<file path="config.mk">
export PLATFORM = ihp-sg13g2
export DESIGN_NAME = boreal_bus_arbiter
export DESIGN_NICKNAME = d
export VERILOG_FILES = /design/src/rtl/boreal_bus_arbiter.sv
export SDC_FILE = /design/constraint.sdc
export NUM_CORES = 1
export LEC_CHECK = 0
export BUFFER_PORTS_ARGS = -buffer_cell sg13g2_buf_2
export CORE_MARGIN = 20
export CORE_UTILIZATION = 45
export DETAILED_ROUTE_END_ITERATION = 10
export MAX_ROUTING_LAYER = Metal4
export PLACE_DENSITY = 0.79
export SLEW_MARGIN = 20
export SYNTH_ARGS = -nofsm -noshare
export SYNTH_HDL_FRONTEND = slang
export SYNTH_SLANG_ARGS = --single-unit
</file>
<file path="constraint.sdc">
create_clock -name clk -period 1.4 [get_ports clk]
set_clock_uncertainty 0.2 [all_clocks]
set_input_delay 0 -clock clk [delete_from_list [all_inputs] [get_ports clk]]
set_output_delay 0 -clock clk [all_outputs]
set_load 0.1 [all_outputs]
</file>
<file path="src/rtl/boreal_bus_arbiter.sv">
// Two-master bus arbiter with gate priority, pub anti-starvation,
// and a downstream timeout that returns an error response.
module boreal_bus_arbiter #(
  parameter int TIMEOUT_CYC  = 64,
  parameter int STARVE_LIMIT = 4
) (
  input  logic        clk,
  input  logic        rst,
  input  logic        pub_req,
  input  logic [68:0] pub_cmd,
  output logic [31:0] pub_rdata,
  output logic        pub_ack,
  output logic        pub_err,
  input  logic        gate_req,
  input  logic [68:0] gate_cmd,
  output logic [31:0] gate_rdata,
  output logic        gate_ack,
  output logic        gate_err,
  output logic        m_req,
  output logic [68:0] m_cmd,
  output logic        m_is_gate,
  input  logic [31:0] m_rdata,
  input  logic        m_ack,
  input  logic        m_err,
  output logic        timeout_evt
);

  localparam logic [7:0] LP_TMO = 8'(TIMEOUT_CYC - 1);
  localparam logic [3:0] LP_STV = 4'(STARVE_LIMIT);

  typedef enum logic [1:0] {
    S_IDLE,
    S_XFER,
    S_RESP
  } state_t;

  state_t      r_state;
  state_t      w_next;
  logic [3:0]  r_starve;
  logic [7:0]  r_wait;
  logic [68:0] r_cmd;
  logic        r_is_gate;
  logic [31:0] r_rdata;
  logic        r_err;
  logic        r_tmo;

  logic w_any;
  logic w_pub_win;
  logic w_tmo;
  logic w_resp;

  assign w_any     = pub_req | gate_req;
  assign w_pub_win = pub_req & (~gate_req | (r_starve >= LP_STV));
  assign w_tmo     = (r_wait == LP_TMO);
  assign w_resp    = (r_state == S_RESP);

  always_comb begin
    w_next = r_state;
    unique case (r_state)
      S_IDLE:  if (w_any) w_next = S_XFER;
      S_XFER:  if (m_ack || w_tmo) w_next = S_RESP;
      S_RESP:  w_next = S_IDLE;
      default: w_next = S_IDLE;
    endcase
  end

  always_ff @(posedge clk) begin
    if (rst) begin
      r_state   <= S_IDLE;
      r_starve  <= '0;
      r_wait    <= '0;
      r_cmd     <= '0;
      r_is_gate <= 1'b0;
      r_rdata   <= '0;
      r_err     <= 1'b0;
      r_tmo     <= 1'b0;
    end else begin
      r_state <= w_next;
      unique case (r_state)
        S_IDLE: begin
          if (w_any) begin
            r_cmd     <= w_pub_win ? pub_cmd : gate_cmd;
            r_is_gate <= ~w_pub_win;
            r_wait    <= '0;
            r_tmo     <= 1'b0;
            if (w_pub_win)
              r_starve <= '0;
            else if (pub_req && r_starve < LP_STV)
              r_starve <= r_starve + 4'd1;
          end
        end
        S_XFER: begin
          r_wait <= r_wait + 8'd1;
          // a late ack still beats the timeout in the same cycle
          if (m_ack) begin
            r_rdata <= m_rdata;
            r_err   <= m_err;
            r_tmo   <= 1'b0;
          end else if (w_tmo) begin
            r_rdata <= '0;
            r_err   <= 1'b1;
            r_tmo   <= 1'b1;
          end
        end
        default: ;
      endcase
    end
  end

  always_comb begin
    m_req       = (r_state == S_XFER);
    m_cmd       = r_cmd;
    m_is_gate   = r_is_gate;
    pub_ack     = w_resp & ~r_is_gate;
    gate_ack    = w_resp & r_is_gate;
    pub_rdata   = pub_ack ? r_rdata : '0;
    pub_err     = pub_ack & r_err;
    gate_rdata  = gate_ack ? r_rdata : '0;
    gate_err    = gate_ack & r_err;
    timeout_evt = w_resp & r_tmo;
  end

endmodule

</file>
==> flow_summary_export.csv, run 1 <==
group,metric,value,unit
cells_and_area,fin_nets,1649,
critical_path,worst_setup_path_start_kind,"flop",
critical_path,arrival,1630,ps
floorplanning,placementRows,41,
clock_tree,clkLatencyLatePin,360,ps
sta,worst_pin_slew,424,ps
sta,setup_viol,121,
run_status,violations,"max-fanout violations, negative setup slack",
worst_hold_path,hold_class,"input pin to flop",
clock_tree,clockBufferDepth,3,
global_routing,grt_usage,0.238,
logic_synthesis,synth.distinct_cells,30,
cells_and_area,multi_input_area,5190,um^2
cells_and_area,final_cell_mix,"buf_2, dlygate4sd3_1, nor3_1",
logic_synthesis,yosysSeqAreaShare,0.498,
sta,holdWs,26.5,ps
global_routing,overflow,0,
clock_tree,cts_tree,"built",
place,place_area,16900,um^2
drt,wl_per_cell,40.7,um
floorplanning,fp.dieW,201,um
drt,drtIter0Drc,1473,
clock_tree,cts_buffers,49,
drt,vias_per_cell,6.78,
logic_synthesis,netlist_area,11600,um^2
cells_and_area,drive_gt1_frac,0.358,
sta,slew_violations,0,
clock_tree,cts.reportedPaths.clkPinSlew,30,ps
logic_synthesis,yosys_register_bits,118,
drt,drt_pre_antenna_iters,5,
place,dp_hpwl,28900,um
pwr,power,12.6,mW
cells_and_area,area_growth,94.5,%
global_routing,antenna_found_initial,0,
sta,relSlewSlack,0.831,
floorplanning,die_y,201,um
critical_path,critPathKind,"flop to flop",
clock_tree,cts_sinks,118,
place,dpl.cell_count,1234,
cells_and_area,design_area,22600,um^2
pwr,ir_drop,7.03,mV
cells_and_area,nFillCells,523,
global_routing,grt_max_degree,17,
sta,grt_setup_unrepaired,"yes",
cells_and_area,layout_commonest_cell,"buf_2",
critical_path,critPathMaxFanout,7,
pwr,leakage,478,nW
logic_synthesis,synth_comb_area_leader,"simple AND/OR/NAND/NOR gates",
drt,drt-total-wl,60200,um
logic_synthesis,synth_simple_gate_area_frac,0.273,
critical_path,crit_path_end_kind,"flop",
floorplanning,die_area,40300,um^2
drt,drc_errors,0,
place,dp_worst_setup_slack,-4.09,ps
sta,drv_fanout,1,
cells_and_area,n_antenna_cell,0,
place,gp_congestion,0.823,
sta,timing.final.crit_share,1.15,
run,drv_cap,0,
logic_synthesis,synth_xor_area_frac,0.00250,
clock_tree,cts_max_level,5,
critical_path,r2r_slack,-220,ps
logic_synthesis,synthCells,750,
logic_synthesis,synth_area_per_cell,15.5,um^2
cells_and_area,stdcell_count,1481,
run_status,status,"finished, violations left",
cells_and_area,seq_area,5790,um^2
pwr,cellPowerDensity,560,nW/um^2
critical_path,critPathRequiredTime,1410,ps
global_routing,grt_pass1_vias,9360,
clock_tree,root_buffer,"buf_8",
sta,period_minus_slack,1620,ps
floorplanning,start_util,0.467,
drt,ant_nets,0,
place,portBuffers,315,
global_routing,grt_pass1_wl,76600,um
logic_synthesis,synthMuxAreaShare,0,
sta,clock.fmax,0.619,GHz
logic_synthesis,synth_compound_area_frac,0.139,
floorplanning,well_tap_count,0,
sta,worst_slack,-215,ps
logic_synthesis,ys.warnings.count,1,
drt,vias,10000,
floorplanning,core,24800,um^2
sta,hold_violations,0,
floorplanning,ios,316,
[layer usage]
layer	GRT usage	vias up	wire, um
Metal4	0.0219	0	8670
Metal3	0.256	1103	25000
Metal2	0.429	4857	26600
Metal5	-	-	0
Metal1	-	4077	-
[path summary, 6_finish.rpt]
kind | endpoint | cells after the start | start
max | m_cmd[4] | 6 | r_state[0]
min | r_rdata[27] | 4 | m_rdata[27]
max reg2reg | m_cmd[4] | 6 | r_state[0]
min reg2reg | r_starve[3] | 1 | r_starve[3]
[synthesized netlist by cell type (all sizes together)]
library cell / n / share of area
or4: 1 / 0.0013
or2: 3 / 0.0023
nand2b: 3 / 0.0023
nand2: 37 / 0.023
nand3: 5 / 0.0039
or3: 1 / 0.0011
and3: 1 / 0.0011
a221oi: 34 / 0.043
inv: 39 / 0.018
nand3b: 1 / 0.0011
buf: 78 / 0.069
tiehi: 1 / 0.00063
nor2b: 4 / 0.0031
nor2: 14 / 0.0088
a21o: 1 / 0.0011
dfrbpq: 118 / 0.50
and2: 71 / 0.055
xor2: 2 / 0.0025
a21oi: 44 / 0.034
nor4: 1 / 0.0019
and4: 1 / 0.0013
nand4: 3 / 0.0028
nor3: 209 / 0.16
a22oi: 1 / 0.00093
o21ai: 77 / 0.060
[cells by family (layout without fill, tap and decap cells)]
group / after synthesis / in the layout
AOI/OAI and AO/OA: 157 / 157
xor gates and xnor gates: 2 / 2
buffers and inverters: 117 / 731
DFF: 118 / 118
other: 1 / 118
and+or+nand+nor: 355 / 355
[state kept, by name, summed over array words and instances, names as in the netlist]
register,count
r_rdata,32
r_err,1
r_tmo,1
m_cmd,69
r_wait,8
r_starve,4
m_is_gate,1
r_state,2
[metrics by stage]
stage | TNS, ps | util
after floorplan | 0 | -
after detailed placement | -5.61 | 0.682
after CTS | -3430 | 0.885
after global placement | 0 | 0.681
after global routing | -17070 | 0.909
final | -9080 | 0.909
[area by class of cell]
| cell class | instances | area share |
|---|---|---|
| Clock inverter | 10 | 0.00241 |
| Sequential cell | 118 | 0.256 |
| Clock buffer | 49 | 0.0666 |
| Tie cell | 118 | 0.0379 |
| Timing Repair Buffer | 633 | 0.398 |
| Multi-Input combinational cell | 514 | 0.230 |
| Inverter | 39 | 0.00948 |
[critical path, cell delays in order (launching register included)]
cell and delay, ps:
dfrbpq_2 190, nor2_1 150, nand2b_1 150, buf_4 130
buf_2 130, nor3_1 370, nor3_1 150
[power by group]
part,switching (mW),internal [mW],total [mW]
clock,1.55,3.40,4.96
combinational,1.75,0.860,2.61
sequential,0.162,4.92,5.08
total,3.46,9.18,12.6
[timing repair]
action | CTS | global route
setup buffers | 3 | 7
endpoints found under the hold margin | 116 | 0
pin swaps | 3 | 6
resized for setup | 88 | 105
endpoints found under the setup margin | 75 | 172
hold buffers | 179 | 0
(Power assumes the default switching activity.)
==> run 2, diff against run 1 <==
- CORE_MARGIN: 20 -> not set
- PLACE_DENSITY: 0.79 -> 0.76
- clock period: 1.4 -> 1.75 ns (I/O delays scaled with it)
==> flow_summary_export.csv, run 2 (synthesis results as in run 1) <==
group,metric,value,unit
run_status,status,"finished, violations left",
run_status,violations,"max-fanout violations",
drt,drt_pre_antenna_iters,4,
global_routing,busiest_layer,"Metal2",
floorplanning,die_y,196,um
cells_and_area,final_cell_mix,"buf_2, nor3_1, dlygate4sd3_1",
clock_tree,clockBufferDepth,3,
drt,vias_per_cell,5.98,
cells_and_area,area_growth,75.3,%
pwr,power_frac_comb,0.191,
pwr,switchingPower,2.46,mW
place,dp_hpwl,26300,um
pwr,power,9.74,mW
worst_hold_path,hold_class,"input pin to flop",
cells_and_area,design_area,20400,um^2
cells_and_area,fin_nets,1647,
pwr,leakage,542,nW
drt,ant_nets,0,
cells_and_area,largest_reg_flops,69,
pwr,ir_drop,5.04,mV
critical_path,r2r_slack,40,ps
floorplanning,fp.dieW,196,um
sta,hold_violations,0,
critical_path,crit_path_end_kind,"output port",
critical_path,worst_setup_path_start_kind,"flop",
sta,holdWs,12.9,ps
critical_path,critPathKind,"flop to output port",
drt,drt-total-wl,45000,um
drt,vias,8851,
sta,timing.final.crit_share,0.978,
clock_tree,clkLatencyLatePin,360,ps
floorplanning,ios,316,
place,place_area,15400,um^2
drt,drc_errors,0,
pwr,p_sw_frac,0.252,
sta,relSlewSlack,0.906,
critical_path,critPathRequiredTime,1550,ps
critical_path,crit_path_end,"gate_rdata[1]",
cells_and_area,n_antenna_cell,0,
global_routing,grt_pass1_vias,8977,
run,drv_cap,0,
pwr,p_clk_frac,0.394,
clock_tree,cts_max_level,5,
sta,worst_pin_slew,235,ps
global_routing,grt_max_degree,17,
global_routing,grt_pass1_wl,66000,um
global_routing,grt_usage,0.209,
global_routing,use_metal4,0.0270,
place,portBuffers,315,
place,dpl.cell_count,1225,
cells_and_area,nFillCells,894,
clock_tree,root_buffer,"buf_8",
sta,slew_violations,0,
place,gp_congestion,0.776,
critical_path,timing.rr.end,"r_wait[5]",
cells_and_area,stdcell_count,1479,
cells_and_area,layout_commonest_cell,"buf_2",
sta,tns,0,ps
critical_path,reg2reg_from,"r_state[0]",
drt,wl_per_cell,30.4,um
pwr,cellPowerDensity,478,nW/um^2
global_routing,metal3_usage,0.228,
critical_path,critPathMaxFanout,8,
sta,period_minus_slack,1710,ps
global_routing,overflow,0,
global_routing,metal2_usage,0.368,
worst_hold_path,hold_path_startpoint,"m_rdata[25]",
pwr,power.internal,7.28,mW
critical_path,arrival,1510,ps
clock_tree,cts_tree,"built",
pwr,seqPwrFrac,0.415,
floorplanning,start_util,0.456,
drt,wl_metal3,19300,um
critical_path,crit_path_start,"r_state[1]",
floorplanning,core,25500,um^2
floorplanning,die_area,38300,um^2
clock_tree,cts.reportedPaths.clkPinSlew,20,ps
clock_tree,cts_buffers,49,
sta,clock.fmax,0.584,GHz
sta,setup_viol,0,
floorplanning,well_tap_count,0,
global_routing,antenna_found_initial,0,
sta,drv_fanout,1,
drt,dr_wl_metal4,4820,um
critical_path,r2r_cells,6,
cells_and_area,drive_gt1_frac,0.264,
drt,drtIter0Drc,821,
clock_tree,cts_sinks,118,
floorplanning,placementRows,42,
drt,drt-metal2-wl,20900,um
-- run 2: layer usage --
layer | vias to the layer above | share of wire
Metal3 | 626 | 0.43
Metal4 | 0 | 0.11
Metal5 | - | 0
Metal2 | 4162 | 0.46
Metal1 | 4063 | -
-- run 2: final cells by class --
class / count / area, um^2 / share of cell area
clock buffer: 49 / 1500 / 0.0739
clock inverter: 10 / 54.4 / 0.00267
inverter: 39 / 214 / 0.0105
multi-input combinational: 514 / 4840 / 0.238
sequential: 118 / 5780 / 0.284
tie: 118 / 856 / 0.0421
timing repair buffer: 631 / 7110 / 0.349
-- run 2: metrics by stage --
step           setup slack (ps)  utilization
2_1_floorplan             -60.7            -
3_5_place_dp                169        0.607
5_1_grt                   -71.5        0.800
6_report                   38.4        0.800
4_1_cts                    23.4        0.792
3_3_place_gp                266        0.607
-- run 2: critical path, cell delays in order, from the launching register on --
cell and delay, ps:
dfrbpq_1 220, nor2b_2 170, and2_1 200, buf_1 200, and2_1 160, buf_4 190
-- run 2: worst min-delay path by stage --
stage	slack, ps	cells after the start	end
final	10	4	r_rdata[25]
after global routing	0.4	4	r_rdata[20]
after CTS	0.3	4	r_rdata[17]
after detailed placement	-2	3	r_rdata[10]
after global placement	-20	3	r_err
after floorplan	-90	2	r_err
-- run 2: what timing repair did --
action,4_1_cts,5_1_grt
setup buffers,0,4
pin swaps,0,2
resized for setup,9,38
hold endpoints to repair,118,0
setup endpoints to repair,8,69
hold buffers,191,0
-- run 2: power groups by stage --
stage | Combinational [mW] | Clock [mW] | Sequential, mW
after floorplan | 0.465 | 0 | 4.63
after global placement | 1.47 | 0 | 4.04
after detailed placement | 1.48 | 0 | 4.05
after CTS | 1.75 | 3.81 | 4.02
after global routing | 1.94 | 4.00 | 4.05
final | 1.86 | 3.84 | 4.04
==> run 3, diff against run 2 <==
- CTS_BUF_LIST: not set -> sg13g2_buf_2
- PLACE_DENSITY: 0.76 -> 0.73
==> flow_summary_export.csv, run 3 (synthesis results as in run 1) <==
group,metric,value,unit
pwr,seqPwrFrac,0.532,
critical_path,worst_setup_path_start_kind,"flop",
cells_and_area,fin_nets,1791,
pwr,p_sw_frac,0.303,
critical_path,critPathKind,"flop to flop",
clock_tree,cts_max_level,5,
sta,hold_violations,0,
pwr,power_frac_comb,0.285,
critical_path,critPathMaxFanout,8,
global_routing,overflow,0,
sta,slew_violations,0,
cells_and_area,drive_gt1_frac,0.245,
run_status,violations,"max-fanout violations, negative setup slack",
drt,ant_nets,0,
sta,drv_fanout,1,
sta,grt_setup_unrepaired,"yes",
floorplanning,die_area,38300,um^2
pwr,cellPowerDensity,344,nW/um^2
drt,wl_per_cell,34.5,um
cells_and_area,fin_util,0.864,
drt,drt-metal2-wl,24400,um
critical_path,slowest_stage,"dlygate4sd3_1",
critical_path,critPathRequiredTime,1880,ps
floorplanning,die_y,196,um
floorplanning,fp.dieW,196,um
floorplanning,ios,316,
clock_tree,clkLatencyLatePin,440,ps
floorplanning,start_util,0.456,
critical_path,cp_top_family,"buffers and inverters",
drt,drc_errors,0,
global_routing,grt_usage,0.217,
cells_and_area,area_growth,89.4,%
drt,wl_metal3,22400,um
floorplanning,core,25500,um^2
pwr,power,7.57,mW
worst_hold_path,hold_class,"input pin to flop",
cells_and_area,nFillCells,671,
pwr,ir_drop,5.24,mV
place,gp_congestion,0.782,
drt,drt-total-wl,56100,um
cells_and_area,n_antenna_cell,0,
sta,timing.final.crit_share,1.03,
sta,setup_viol,3,
sta,relSlewSlack,0.900,
place,portBuffers,315,
sta,tns,-82.2,ps
pwr,switchingPower,2.30,mW
cells_and_area,stdcell_count,1623,
critical_path,crit_path_end_kind,"flop",
critical_path,slowest_delay,400,ps
place,dp_hpwl,25900,um
drt,drt_pre_antenna_iters,5,
cells_and_area,layout_commonest_cell,"dlygate4sd3_1",
global_routing,grt_pass1_vias,9274,
place,dpl.cell_count,1219,
clock_tree,root_buffer,"buf_2",
pwr,leakage,495,nW
global_routing,antenna_found_initial,0,
pwr,p_clk_frac,0.183,
clock_tree,cts.reportedPaths.clkPinSlew,80,ps
sta,worst_pin_slew,251,ps
sta,clock.fmax,0.555,GHz
drt,drtIter0Drc,1499,
clock_tree,cts_buffers,49,
clock_tree,clockBufferDepth,3,
drt,vias_per_cell,6.34,
pwr,power.internal,5.28,mW
global_routing,grt_pass1_wl,68700,um
critical_path,path_buf_inv,3,
clock_tree,cts_sinks,118,
critical_path,arrival,1930,ps
floorplanning,well_tap_count,0,
critical_path,cp_common_cell,"nor3_1",
drt,vias,10300,
cells_and_area,final_cell_mix,"dlygate4sd3_1, buf_2, nor3_1",
place,dp_worst_setup_slack,259,ps
cells_and_area,largest_reg_flops,69,
sta,worst_slack,-52.5,ps
run,drv_cap,0,
clock_tree,cts_tree,"built",
floorplanning,placementRows,42,
critical_path,crit_chain,"nor2_2 -> nand2b_2 -> buf_4 -> buf_1 -> nor3_1 -> nor3_1 -> dlygate4sd3_1",
run_status,status,"finished, violations left",
global_routing,grt_max_degree,17,
drt,dr_wl_metal4,9270,um
sta,period_minus_slack,1800,ps
==> run 3: cell count changes in the layout (fill, tap and decap cells not counted), moves of 9 or more <==
cell and change:
dlygate4sd3_1 +148, buf_4 +23, buf_8 -22, buf_2 +20, buf_16 -16, buf_1 -9
==> run 3: cell type report <==
type                       instances  area [um^2]  share of cell area
sequential                       118         5780               0.263
clock buffer                      49          445              0.0202
timing repair buffer             775         9790               0.445
inverter                          39          214             0.00974
clock inverter                    10         54.4             0.00248
tie                              118          856              0.0389
multi-input combinational        514         4850               0.220
==> run 3: stage by stage <==
stage	hold WS (ps)	instance area, um^2
floorplan	-85.2	12500
global placement	-12.7	15400
detailed placement	-3.83	15400
CTS	-399	20300
global route	-13.1	22000
finish	25.2	22000
==> run 3: power by group through the flow <==
stage	combinational (mW)	sequential [mW]	clock, mW
after global placement	1.48	4.04	0
final	2.16	4.03	1.38
after global routing	2.23	4.03	1.49
after CTS	1.84	3.99	1.29
after detailed placement	1.48	4.04	0
after floorplan	0.465	4.63	0
==> run 3: worst paths after layout <==
kind | startpoint | endpoint | slack (ps) | cells past startpoint
hold reg to reg | r_tmo | r_tmo | 110 | 2
hold / removal | gate_cmd[45] | m_cmd[45] | 30 | 4
setup reg to reg | r_state[0] | m_cmd[31] | -50 | 7
setup / recovery | r_state[0] | m_cmd[31] | -50 | 7
==> run 3: metal layers <==
| layer | vias up | share of wire | track usage |
|---|---|---|---|
| Metal1 | 4342 | - | - |
| Metal2 | 4828 | 0.44 | 0.404 |
| Metal3 | 1127 | 0.40 | 0.227 |
| Metal4 | 0 | 0.17 | 0.0163 |
| Metal5 | - | 0 | - |
==> run 3: tightest hold or removal path, cell delays in order <==
cell and delay [ps]:
dlygate4sd3_1 360, buf_2 80, nor3_1 120, nor3_1 90
==> run 3: what timing repair did <==
item | in CTS | in global routing
setup buffers | 1 | 5
resized for setup | 44 | 45
hold buffers | 257 | 82
pin swaps | 0 | 2
endpoints found under the hold margin | 118 | 48
endpoints found under the setup margin | 51 | 76
